File: src/rtl/pat_sched_pkg.sv
// rtl/pat_sched_pkg.sv - shared types and default sizes for the pattern evaluation scheduler
//
// Purpose: state encoding and default datapath sizing shared by pattern_eval_sched
//          and its tests.
// Ports:   none (package).
package pat_sched_pkg;

  localparam int PAT_IN_W   = 15;
  localparam int PAT_OUT_W  = 12;
  localparam int PAT_DP_LAT = 2;

  // Wait counter must hold the largest legal latency (15).
  localparam int PAT_CNT_W  = 4;

  localparam logic [1:0] S_IDLE = 2'd0;
  localparam logic [1:0] S_WAIT = 2'd1;
  localparam logic [1:0] S_RESP = 2'd2;

  typedef enum logic [1:0] {
    IDLE = S_IDLE,
    WAIT = S_WAIT,
    RESP = S_RESP
  } pat_state_e;

endpackage

File: src/rtl/pat_rr_arb2.sv
// rtl/pat_rr_arb2.sv - two-way round-robin grant
//
// Purpose: picks one of two requesters; on contention the one not granted
//          last wins.
// Ports:
//   valid0, valid1 : request lines
//   last_gnt       : id of the requester granted most recently
//   gnt[1:0]       : one-hot grant, bit N for requester N (zero when idle)
module pat_rr_arb2 (
  input  logic       valid0,
  input  logic       valid1,
  input  logic       last_gnt,
  output logic [1:0] gnt
);

  always_comb begin
    gnt = 2'b00;
    if (valid0 && valid1) begin
      gnt = last_gnt ? 2'b01 : 2'b10;
    end else if (valid0) begin
      gnt = 2'b01;
    end else if (valid1) begin
      gnt = 2'b10;
    end
  end

endmodule

File: src/rtl/pattern_eval_sched.sv
// rtl/pattern_eval_sched.sv - schedules two requesters onto one fixed-latency pattern datapath
//
// Purpose: accepts a vector from one of two requesters, drives it to the shared
//          datapath, captures the result DP_LAT cycles later and presents it
//          until the consumer takes it.
// Ports:
//   blif_clk_net, blif_reset_net : clock, async active-low reset
//   reqN_valid/reqN_data/reqN_ready : requester N handshake (ready is combinational)
//   dp_in / dp_out               : shared datapath input (registered) and result
//   rsp_valid/rsp_id/rsp_data/rsp_ready : response handshake
//   busy                         : FSM not idle
//   gnt_cnt0, gnt_cnt1           : per-requester accept counters, only with
//                                  PAT_SCHED_PERF_EN defined
module pattern_eval_sched
  import pat_sched_pkg::*;
#(
  parameter int IN_W   = PAT_IN_W,
  parameter int OUT_W  = PAT_OUT_W,
  parameter int DP_LAT = PAT_DP_LAT
) (
  input  logic             blif_clk_net,
  input  logic             blif_reset_net,
  input  logic             req0_valid,
  input  logic [IN_W-1:0]  req0_data,
  output logic             req0_ready,
  input  logic             req1_valid,
  input  logic [IN_W-1:0]  req1_data,
  output logic             req1_ready,
  output logic [IN_W-1:0]  dp_in,
  input  logic [OUT_W-1:0] dp_out,
  output logic             rsp_valid,
  output logic             rsp_id,
  output logic [OUT_W-1:0] rsp_data,
  input  logic             rsp_ready,
  output logic             busy
`ifdef PAT_SCHED_PERF_EN
  ,
  output logic [15:0]      gnt_cnt0,
  output logic [15:0]      gnt_cnt1
`endif
);

  logic [1:0]           state;
  logic [PAT_CNT_W-1:0] wait_cnt;
  logic                 last_gnt;
  logic [1:0]           gnt;
  logic                 in_idle;
  logic                 accept;

  pat_rr_arb2 u_arb (
    .valid0   (req0_valid),
    .valid1   (req1_valid),
    .last_gnt (last_gnt),
    .gnt      (gnt)
  );

  assign in_idle    = (state == S_IDLE);
  assign req0_ready = in_idle && gnt[0];
  assign req1_ready = in_idle && gnt[1];
  assign accept     = req0_ready || req1_ready;
  assign rsp_valid  = (state == S_RESP);
  assign busy       = !in_idle;

  always_ff @(posedge blif_clk_net or negedge blif_reset_net) begin
    if (!blif_reset_net) begin
      state    <= S_IDLE;
      dp_in    <= '0;
      rsp_data <= '0;
      rsp_id   <= 1'b0;
      wait_cnt <= '0;
      last_gnt <= 1'b1;
    end else begin
      case (state)
        S_IDLE: begin
          if (accept) begin
            dp_in    <= gnt[1] ? req1_data : req0_data;
            rsp_id   <= gnt[1];
            last_gnt <= gnt[1];
            wait_cnt <= PAT_CNT_W'(DP_LAT);
            state    <= S_WAIT;
          end
        end
        S_WAIT: begin
          wait_cnt <= wait_cnt - 1'b1;
          // dp_in has been stable for DP_LAT cycles when the count reaches 1.
          if (wait_cnt == PAT_CNT_W'(1)) begin
            rsp_data <= dp_out;
            state    <= S_RESP;
          end
        end
        S_RESP: begin
          if (rsp_ready) begin
            state <= S_IDLE;
          end
        end
        default: state <= S_IDLE;
      endcase
    end
  end

`ifdef PAT_SCHED_PERF_EN
  always_ff @(posedge blif_clk_net or negedge blif_reset_net) begin
    if (!blif_reset_net) begin
      gnt_cnt0 <= 16'd0;
      gnt_cnt1 <= 16'd0;
    end else begin
      if (req0_ready) gnt_cnt0 <= gnt_cnt0 + 16'd1;
      if (req1_ready) gnt_cnt1 <= gnt_cnt1 + 16'd1;
    end
  end
`endif

endmodule

File: config.mk
export PLATFORM = ihp-sg13g2
export DESIGN_NAME = pattern_eval_sched
export DESIGN_NICKNAME = d
export VERILOG_FILES = /design/src/rtl/pat_sched_pkg.sv /design/src/rtl/pat_rr_arb2.sv /design/src/rtl/pattern_eval_sched.sv
export SDC_FILE = /design/constraint.sdc
export NUM_CORES = 1
export LEC_CHECK = 0
export ABC_AREA = 1
export BUFFER_PORTS_ARGS = -buffer_cell sg13g2_buf_4
export CORE_ASPECT_RATIO = 0.6
export CORE_MARGIN = 17
export CORE_UTILIZATION = 40
export CTS_CLUSTER_DIAMETER = 80
export CTS_CLUSTER_SIZE = 4
export DETAILED_ROUTE_END_ITERATION = 10
export PLACE_DENSITY = 0.7
export SYNTH_ARGS = -nofsm -noshare
export SYNTH_HDL_FRONTEND = slang
export SYNTH_HIERARCHICAL = 1
export SYNTH_SLANG_ARGS = --single-unit
File: constraint.sdc
create_clock -name blif_clk_net -period 0.95 [get_ports blif_clk_net]
set_input_delay 0 -clock blif_clk_net [delete_from_list [all_inputs] [get_ports blif_clk_net]]
set_output_delay 0 -clock blif_clk_net [all_outputs]
set_load 0.01 [all_outputs]
==> flow_summary.json, run 1 <==
{
  "switchingPower_mw": 1.77,
  "nets": 367,
  "cts.path.max_buffers": 2,
  "crit_chain": "inv_2 -> nand2_2 -> nand2_2 -> o21ai_1 -> buf_4 -> buf_2 -> nand2_1 -> o21ai_1",
  "power_switching_share_pct": 27.2,
  "skew_ns": 0.00316,
  "power_density_nw_per_um2": 1320,
  "pwr-share-seq_pct": 50.5,
  "grt-ovfl-total": 0,
  "crit_path_max_incr_delay_ns": 0.19,
  "path_class": "flop to flop",
  "io_pins": 79,
  "clk_latency_ns": 0.23,
  "cts_buffers": 9,
  "cts_sinks": 35,
  "viasPerCell": 4.91,
  "fillCellCount": 347,
  "synth_top_area_share_pct": 57.3,
  "reg2reg_slack_ns": 0.01,
  "yosys_warnings": 4,
  "slew_violations": 0,
  "critPathCaptureType": "flop",
  "grtUsageTotal_pct": 6.77,
  "maxCapViolations": 0,
  "grt_pass1_wl_um": 11000,
  "tightest_slew_ns": 0.238,
  "timing.final.hold_violations": 0,
  "syn_to_final_growth_pct": 64.9,
  "combPwrFrac_pct": 38.6,
  "die_y_um": 101,
  "synth.largest_area_cell": "dfrbpq_1",
  "crit_fanout": 5,
  "synth_cell_types": 20,
  "maxSlewHeadroom_pct": 90.5,
  "tns_ns": 0,
  "grt_pass1_vias": 1740,
  "cp.arrival_ns": 1.04,
  "wl_metal2_um": 3500,
  "syn-cell-area_um2": 2990,
  "pwr-share-clk_pct": 11.0,
  "rsz0062_at_grt": "true",
  "layout_min_cycle_time_ns": 0.938,
  "place_congestion": 0.566,
  "worstPathRequired_ns": 1.05,
  "hp-class": "input port to flop",
  "p_leak_nw": 184,
  "cts_max_level": 3,
  "cts.clk_slew.worst_paths_ns": 0.04,
  "metal4_length_um": 24,
  "synth-main-ff-cell": "dfrbpq_1",
  "route.detailed.drc": 0,
  "drt-wirelength-per-cell_um": 22.1,
  "ys_ff_latch": 35,
  "startpoint_type": "flop",
  "num_vias": 1586,
  "drv_fanout": 0,
  "well_tap_count": 0,
  "fin_ws_ns": 0.0121,
  "final_layout_size_suffix_gt1_share_pct": 36.8,
  "wl_metal3_um": 3600,
  "port_buffers": 78,
  "status": "complete, no violations",
  "p_int_mw": 4.73,
  "initial_core_util_pct": 41.8,
  "cpMaxStageDelayCell": "dfrbpq_1",
  "antenna_found_initial": 0,
  "dp_hpwl_um": 5440,
  "synth_area_leaders": "dfrbpq_1 (57%), nand2_1 (11%), o21ai_1 (8.2%)",
  "antenna-diode-count": 0,
  "dieArea_um2": 14700,
  "drt_iter0_drc": 69,
  "grt_start_max_net_pins": 9,
  "antenna_left": 0,
  "netlist_instances": 187,
  "first_pass_iters": 4,
  "cts_tree": "done",
  "ir_worst_vdd_v": 0.0196,
  "fp-row-count": 17,
  "dp_slack_ns": -0.0120,
  "clock.fmax_mhz": 1070,
  "syn_nets": 234,
  "fp.dieW_um": 146,
  "post-route-period-util_pct": 98.7,
  "cts-root-buf": "buf_4",
  "setup_violations": 0,
  "postSynthAreaPerCell_um2": 16.0,
  "seq_area_frac_synth_pct": 57.3,
  "core-area_um2": 7160,
  "drt_wl_total_um": 7130
}
==> logic make-up (layout without fill, tap and decap cells) <==
kind of cell,Yosys count,after routing,share of synthesized area [%]
AOI/OAI and AO/OA,41,41,12.7
buffers and inverters,18,154,4.67
DFF,35,35,57.3
and+or+nand+nor,93,93,25.3
==> layout make-up <==
class                      count  area, um2  share of cell area (%)
timing repair buffer         132       1840                    37.3
sequential                    35       1710                    34.7
multi-input combinational    134       1170                    23.7
clock buffer                   9        131                    2.65
inverter                       8       54.4                    1.10
clock inverter                 5       27.2                   0.551
==> worst max-delay path: cells and delay by family, from the launching register on <==
kind,cells,cell delay [ns]
flip-flops,1,0.19
AND/OR/NAND/NOR,3,0.13
AO/OA/AOI/OAI,2,0.19
buffers and inverters,3,0.29
==> state kept, by name, summed over array words and instances, names as in the netlist <==
register	cells
dp_in	15
rsp_id	1
state	2
rsp_data	12
wait_cnt	4
last_gnt	1
==> final timing paths <==
check                                             start                      end  cells past startpoint
worst max register to register     last_gnt$_DFFE_PN1P_     dp_in[8]$_DFFE_PN0P_                      8
min in group asynchronous                blif_reset_net     last_gnt$_DFFE_PN1P_                      2
max in group asynchronous                blif_reset_net    dp_in[13]$_DFFE_PN0P_                      3
worst max-delay path               last_gnt$_DFFE_PN1P_     dp_in[8]$_DFFE_PN0P_                      8
worst min register to register  rsp_data[7]$_DFFE_PN0P_  rsp_data[7]$_DFFE_PN0P_                      2
worst min-delay path                       req1_data[5]     dp_in[5]$_DFFE_PN0P_                      3
==> cell usage after synthesis (4+ instances only) <==
cell type and number:
nand2_1 44, nand2b_1 12, buf_1 4, o21ai_1 27, nand2_2 5, a21oi_1 12
buf_2 5, nor2_1 11, inv_1 6, dfrbpq_1 35, nand3_1 12, nor2b_1 6
==> timing repair <==
| item | 4_1_cts | 5_1_grt |
|---|---|---|
| pin swaps | 0 | 5 |
| resized for setup | 2 | 20 |
| setup buffers | 0 | 6 |
| endpoints found under the setup margin | 3 | 20 |
| endpoints found under the hold margin | 24 | 1 |
| hold buffers | 24 | 1 |
==> through the flow <==
step | area (um2) | std cells | hold slack (ns) | util [%] | total power, mW
after floorplan | 2990 | 187 | 0.0970 | - | 4.30
after detailed placement | 4220 | 278 | 0.173 | 59.0 | 5.51
after global placement | 4220 | 278 | 0.172 | 59.0 | 5.48
after global routing | 4940 | 323 | 0.00516 | 69.0 | 6.91
after CTS | 4780 | 316 | 0.00269 | 66.8 | 6.30
final | 4940 | 323 | 0.00960 | 69.0 | 6.50
==> power by group through the flow <==
stage	sequential, mW	clock (mW)	combinational, mW
finish	3.28	0.712	2.51
CTS	3.28	0.731	2.29
detailed placement	3.29	0	2.23
global route	3.34	0.798	2.77
floorplan	3.33	0	0.970
global placement	3.30	0	2.18
==> layout by cell type (no fill, tap or decap) <==
cell type      instances
a21oi_2                1
nor2_2                 2
o21ai_1               27
buf_2                  6
nor2_1                10
inv_2                  3
nand3_1               12
nand2b_1              12
a21oi_1               12
inv_1                  9
nor3_1                 1
nor2b_1                6
buf_4                 89
dfrbpq_1              35
buf_1                 17
a21o_1                 1
nor2b_2                1
nand2_1               37
buf_8                  4
dlygate4sd3_1         25
inv_4                  1
nand2_2               12
==> per-layer routing <==
metal / track usage [%] / vias to the layer above / part of all wire, %
Metal5: 0 / - / 0
Metal4: 0 / 0 / 0.34
Metal3: 12.7 / 4 / 51
Metal2: 14.5 / 676 / 49
Metal1: - / 906 / -
Note: power is estimated with default switching activity, not from simulation.
==> run 2: changes to the inputs <==
Settings changed: ABC_AREA 1 to unset, PLACE_DENSITY 0.7 to unset, PLACE_DENSITY_LB_ADDON set to 0.15.
==> run 2 against run 1 <==
  * The run now ends with setup timing unresolved
  * Maximum frequency down 4.8%
  * Combinational power is 2% higher
  * Sequential share of layout area down 0.22 points
  * Cell area increased by 0.62%
  * Global-route usage up 0.29 points
  * Critical path depth fell by 1
  * Total power grew 0.83%
  * Sequential power is essentially flat
  * Largest power group unchanged
==> flow_summary.json, run 2 <==
{
  "drt_wl_total_um": 7480,
  "port_buffers": 78,
  "critPathCaptureType": "flop",
  "synth_common_cells": "dfrbpq_1 (35), o21ai_1 (19), a21oi_1 (12), nand2_1 (12)",
  "core-area_um2": 7060,
  "well_tap_count": 0,
  "clock.fmax_mhz": 1020,
  "synth_cell_types": 25,
  "regMostFlops": "dp_in",
  "power_density_nw_per_um2": 1320,
  "syn_nets": 199,
  "io_pins": 79,
  "power_mw": 6.55,
  "antenna-diode-count": 0,
  "ys_ff_latch": 35,
  "fp.dieW_um": 144,
  "final_common_cell": "buf_4",
  "violations": "setup timing",
  "cts_sinks": 35,
  "grt_start_max_net_pins": 9,
  "fin_ws_ns": -0.0350,
  "hp-class": "input port to flop",
  "cts_buffers": 9,
  "top_regs": "dp_in: 15 flops, rsp_data: 12 flops, wait_cnt: 4 flops",
  "ir_worst_vdd_v": 0.00953,
  "viasPerCell": 5.28,
  "drv_fanout": 0,
  "synth_top_area_share_pct": 58.6,
  "synth-main-ff-cell": "dfrbpq_1",
  "timing.final.hold_violations": 0,
  "rsz0062_at_grt": "true",
  "nets": 343,
  "route.detailed.drc": 0,
  "seq_area_frac_synth_pct": 58.6,
  "crit_fanout": 8,
  "place_congestion": 0.563,
  "final_layout_size_suffix_gt1_share_pct": 41.1,
  "dieArea_um2": 14500,
  "cts_max_level": 3,
  "first_pass_iters": 4,
  "initial_core_util_pct": 41.5,
  "final_cell_mix": "buf_4 (90), dfrbpq_1 (35), dlygate4sd3_1 (26), buf_1 (20), o21ai_1 (19)",
  "cts.path.max_buffers": 2,
  "reg2reg_slack_ns": -0.03,
  "num_vias": 1578,
  "die_y_um": 100,
  "maxCapViolations": 0,
  "largest_reg_flops": 15,
  "slew_violations": 0,
  "grt-ovfl-total": 0,
  "syn_to_final_growth_pct": 69.6,
  "layout_min_cycle_time_ns": 0.985,
  "post-route-period-util_pct": 104,
  "netlist_instances": 152,
  "dp_slack_ns": -0.0202,
  "antenna_left": 0,
  "worstPathRequired_ns": 1.05,
  "path_class": "flop to flop",
  "postSynthAreaPerCell_um2": 19.3,
  "dpl_cell_area_um2": 4190,
  "p_leak_nw": 185,
  "antenna_found_initial": 0,
  "synthMostInstantiatedCell": "dfrbpq_1",
  "grt_pass1_vias": 1706,
  "drt_iter0_drc": 90,
  "final_area_um2": 4970,
  "cts-root-buf": "buf_4",
  "yosys_warnings": 4,
  "cts_tree": "done",
  "syn-cell-area_um2": 2930,
  "skew_ns": 0.00472,
  "grtUsageTotal_pct": 7.06,
  "cp.arrival_ns": 1.09,
  "tightest_slew_ns": 0.222,
  "synth.largest_area_cell": "dfrbpq_1",
  "fp-row-count": 17,
  "cts.clk_slew.worst_paths_ns": 0.04,
  "startpoint_type": "flop",
  "maxSlewHeadroom_pct": 91.2,
  "grt_pass1_wl_um": 11300,
  "synth_area_leaders": "dfrbpq_1 (59%), mux2_1 (6.2%), o21ai_1 (5.9%)",
  "clk_latency_ns": 0.22,
  "status": "complete, but fails checks",
  "setup_violations": 7,
  "dp_hpwl_um": 5730,
  "drt-wirelength-per-cell_um": 25.0
}
run 2: cell types whose count changed in the layout (fill, tap and decap cells not counted), sizes merged, moves of 5 or more:
cell / delta
a22oi: +11
and2: +7
buf: +8
mux2: +14
nand2: -36
nand2b: -9
nand3: -10
nor2: -9
nor2b: +5
o21ai: -8
run 2: final timing paths:
| kind | startpoint | to | cells after the start |
|---|---|---|---|
| max | last_gnt$_DFFE_PN1P_ | wait_cnt[2]$_DFFE_PN0P_ | 7 |
| max reg2reg | last_gnt$_DFFE_PN1P_ | wait_cnt[2]$_DFFE_PN0P_ | 7 |
| min in group asynchronous | blif_reset_net | state[0]$_DFFE_PN0P_ | 2 |
| min | req1_data[5] | dp_in[5]$_DFFE_PN0P_ | 3 |
| min reg2reg | dp_in[6]$_DFFE_PN0P_ | dp_in[6]$_DFFE_PN0P_ | 2 |
| max in group asynchronous | blif_reset_net | wait_cnt[3]$_DFFE_PN0P_ | 3 |
run 2: kinds of logic (layout without fill, tap and decap cells):
| logic type | count (synthesis) | after routing | synth area share [%] |
|---|---|---|---|
| XOR/XNOR | 1 | 1 | 0.496 |
| AO/OA/AOI/OAI | 44 | 44 | 14.5 |
| multiplexers | 14 | 14 | 8.92 |
| flip-flops | 35 | 35 | 58.6 |
| AND/OR/NAND/NOR | 43 | 43 | 13.2 |
| buffers and inverters | 15 | 162 | 4.28 |
run 2: layout make-up:
cell class	count	area [um2]
clock buffers	9	131
clock inverters	5	27.2
fillers	307	2100
inverters	7	49.0
multi-input cells	102	1110
flip-flops and latches	35	1710
repair buffers	141	1940
run 2: per-layer routing:
layer,vias to the layer above,GRT usage (%),wire [um]
Metal1,847,-,-
Metal2,710,20.4,4600
Metal3,21,9.69,2800
Metal4,0,0,76
Metal5,-,0,0
run 2: critical path, stage by stage (launching register included):
cell	delay (ns)
dfrbpq_1	0.18
inv_2	0.04
nand2b_1	0.08
and2_1	0.08
o21ai_1	0.12
buf_2	0.16
mux2_1	0.12
a21o_1	0.09
run 2: report_power, final:
part           total, mW  internal, mW  switching, mW
Clock              0.694         0.362          0.332
Combinational       2.56          1.52           1.04
Sequential          3.30          2.98          0.314
Total               6.55          4.87           1.69
run 2: metrics by stage:
stage	TNS, ns	utilization (%)	std cells	hold WS (ns)
floorplan	0	-	152	0.0970
global placement	0	59.3	245	0.195
detailed placement	-0.0366	59.3	245	0.195
CTS	-0.0287	68.8	294	0.00465
global route	-1.20	70.3	299	0.0238
finish	-0.121	70.3	299	0.0264
run 2: what timing repair did:
item | 4_1_cts | 5_1_grt
hold buffers | 25 | 1
gates resized for setup | 11 | 10
endpoints found under the hold margin | 26 | 1
pin swaps | 2 | 4
gates cloned | 0 | 0
setup buffers | 10 | 5
endpoints found under the setup margin | 11 | 36
==> run 3: changes to the inputs <==
Settings changed: HOLD_SLACK_MARGIN set to 0.1, SKIP_LAST_GASP set to 1.
==> run 3 against run 2 <==
  * The run still ends with setup timing unresolved
  * Via count increased by 7.9%
  * Routed wire length up 7.2%
  * Utilization is 4.5 points higher
==> flow_summary.json, run 3 (synthesis gave the netlist of run 2 again) <==
{
  "status": "complete, but fails checks",
  "violations": "setup timing",
  "top_regs": "dp_in: 15 flops, rsp_data: 12 flops, wait_cnt: 4 flops",
  "cts.path.max_buffers": 2,
  "reg2reg_slack_ns": -0.01,
  "path_class": "flop to flop",
  "crit_fanout": 8,
  "nets": 364,
  "cts_buffers": 9,
  "grt_pass1_wl_um": 12500,
  "critPathCaptureType": "flop",
  "largest_reg_flops": 15,
  "ir_worst_vdd_v": 0.0115,
  "final_cell_mix": "buf_4 (91), dlygate4sd3_1 (44), dfrbpq_1 (35), buf_1 (24), o21ai_1 (19)",
  "antenna-diode-count": 0,
  "power_density_nw_per_um2": 1260,
  "cts-root-buf": "buf_4",
  "path_delay_family": "compound AO/OA/AOI/OAI gates",
  "drt_wl_total_um": 8020,
  "p_int_mw": 4.92,
  "post-route-period-util_pct": 101,
  "crit_chain": "inv_2 -> nand2b_1 -> and2_1 -> o21ai_1 -> buf_4 -> mux2_1 -> a21o_1",
  "skew_ns": 0.00350,
  "cts_tree": "done",
  "cp.arrival_ns": 1.07,
  "drv_fanout": 0,
  "tightest_slew_ns": 0.230,
  "cpMaxStageDelayCell": "dfrbpq_1",
  "rsz0062_at_grt": "true",
  "fp-row-count": 17,
  "regToRegStartpoint": "last_gnt$_DFFE_PN1P_",
  "fp.dieW_um": 144,
  "viasPerCell": 5.32,
  "grtUsageTotal_pct": 7.88,
  "final_common_cell": "buf_4",
  "whs_ns": 0.154,
  "io_pins": 79,
  "clk_latency_ns": 0.22,
  "crit_path_max_incr_delay_ns": 0.18,
  "whs_path_depth": 5,
  "final_area_um2": 5290,
  "antenna_found_initial": 0,
  "cts_sinks": 35,
  "cts.clk_slew.worst_paths_ns": 0.04,
  "fin_ws_ns": -0.0136,
  "route.detailed.drc": 0,
  "dp_hpwl_um": 5730,
  "maxSlewHeadroom_pct": 90.8,
  "p_leak_nw": 173,
  "hold_start": "req1_valid",
  "grt_pass1_vias": 1800,
  "die_y_um": 100,
  "initial_core_util_pct": 41.5,
  "antenna_left": 0,
  "dpl_cell_area_um2": 4190,
  "first_pass_iters": 4,
  "switchingPower_mw": 1.71,
  "slew_violations": 0,
  "startpoint_type": "flop",
  "final_layout_size_suffix_gt1_share_pct": 37.8,
  "r2r_cells": 7,
  "grt-ovfl-total": 0,
  "dieArea_um2": 14500,
  "cts_max_level": 3,
  "finalCoreUtilization_pct": 74.8,
  "pwr-share-clk_pct": 10.6,
  "hp-class": "input port to flop",
  "worstPathRequired_ns": 1.05,
  "timing.final.hold_violations": 0,
  "layout_min_cycle_time_ns": 0.964,
  "tns_ns": -0.0374,
  "pwr-share-seq_pct": 49.7,
  "power_switching_share_pct": 25.8,
  "combPwrFrac_pct": 39.7,
  "maxCapViolations": 0,
  "port_buffers": 78,
  "syn_to_final_growth_pct": 80.5,
  "worst-path-buf-inv": 2,
  "core-area_um2": 7060,
  "clock.fmax_mhz": 1040,
  "min_to": "dp_in[14]$_DFFE_PN0P_",
  "setup_violations": 4,
  "rr_endpoint": "wait_cnt[2]$_DFFE_PN0P_",
  "place_congestion": 0.563,
  "drt-wirelength-per-cell_um": 25.1,
  "num_vias": 1702,
  "drt_iter0_drc": 75,
  "grt_start_max_net_pins": 9,
  "well_tap_count": 0,
  "regMostFlops": "dp_in"
}
==> run 3: changes by cell type in the layout (fill, tap and decap cells not counted) <==
cell / before / now
inv_2: 3 / 2
inv_1: 8 / 9
buf_1: 20 / 24
buf_4: 90 / 91
buf_2: 11 / 9
dlygate4sd3_1: 26 / 44
==> run 3: per-layer routing <==
metal	routed length, um	global-route usage (%)
Metal3	2910	10.1
Metal2	4890	23.6
Metal4	217	0.277
Metal5	0	0
==> run 3: per-stage QoR <==
step | setup slack [ns] | instances | power [mW]
after floorplan | 0.0181 | 152 | 4.32
after detailed placement | -0.0202 | 245 | 5.55
after global routing | -0.0704 | 320 | 7.00
after CTS | -0.0217 | 313 | 6.49
after global placement | 0.00219 | 245 | 5.46
final | -0.0136 | 320 | 6.64
==> run 3: final cells by class <==
type	instances	area, um2
clock buffers	9	131
clock inverters	5	27.2
fillers	281	1780
inverters	7	47.2
multi-input cells	102	1110
flip-flops and latches	35	1710
repair buffers	162	2260
==> run 3: worst reg2reg max path, stage by stage (launching register included) <==
cell and delay (ns):
dfrbpq_1 0.18, inv_2 0.03, nand2b_1 0.08, and2_1 0.08, o21ai_1 0.12, buf_4 0.16, mux2_1 0.10, a21o_1 0.09
==> run 3: how the worst max path moves through the flow <==
stage	startpoint	cells after the start	slack [ns]	to
after global routing	last_gnt$_DFFE_PN1P_	7	-0.07	dp_in[5]$_DFFE_PN0P_
after CTS	last_gnt$_DFFE_PN1P_	5	-0.02	req1_ready
final	last_gnt$_DFFE_PN1P_	7	-0.01	wait_cnt[2]$_DFFE_PN0P_
after detailed placement	last_gnt$_DFFE_PN1P_	7	-0.02	dp_in[14]$_DFFE_PN0P_
after floorplan	last_gnt$_DFFE_PN1P_	8	0.02	dp_in[10]$_DFFE_PN0P_
after global placement	last_gnt$_DFFE_PN1P_	7	0.002	wait_cnt[2]$_DFFE_PN0P_
==> run 3: power by group through the flow <==
stage                     sequential [mW]  combinational (mW)  clock [mW]
after floorplan                      3.35               0.972           0
after global placement               3.29                2.17           0
after detailed placement             3.31                2.25           0
after CTS                            3.30                2.47       0.721
after global routing                 3.36                2.87       0.773
final                                3.30                2.64       0.704
==> run 3: timing repair <==
item                                    CTS  global route
endpoints found under the setup margin   11            36
setup buffers                            10             8
hold buffers                             44             0
hold endpoints to repair                 30             0
gates resized for setup                   9            13
pin swaps                                 2             4
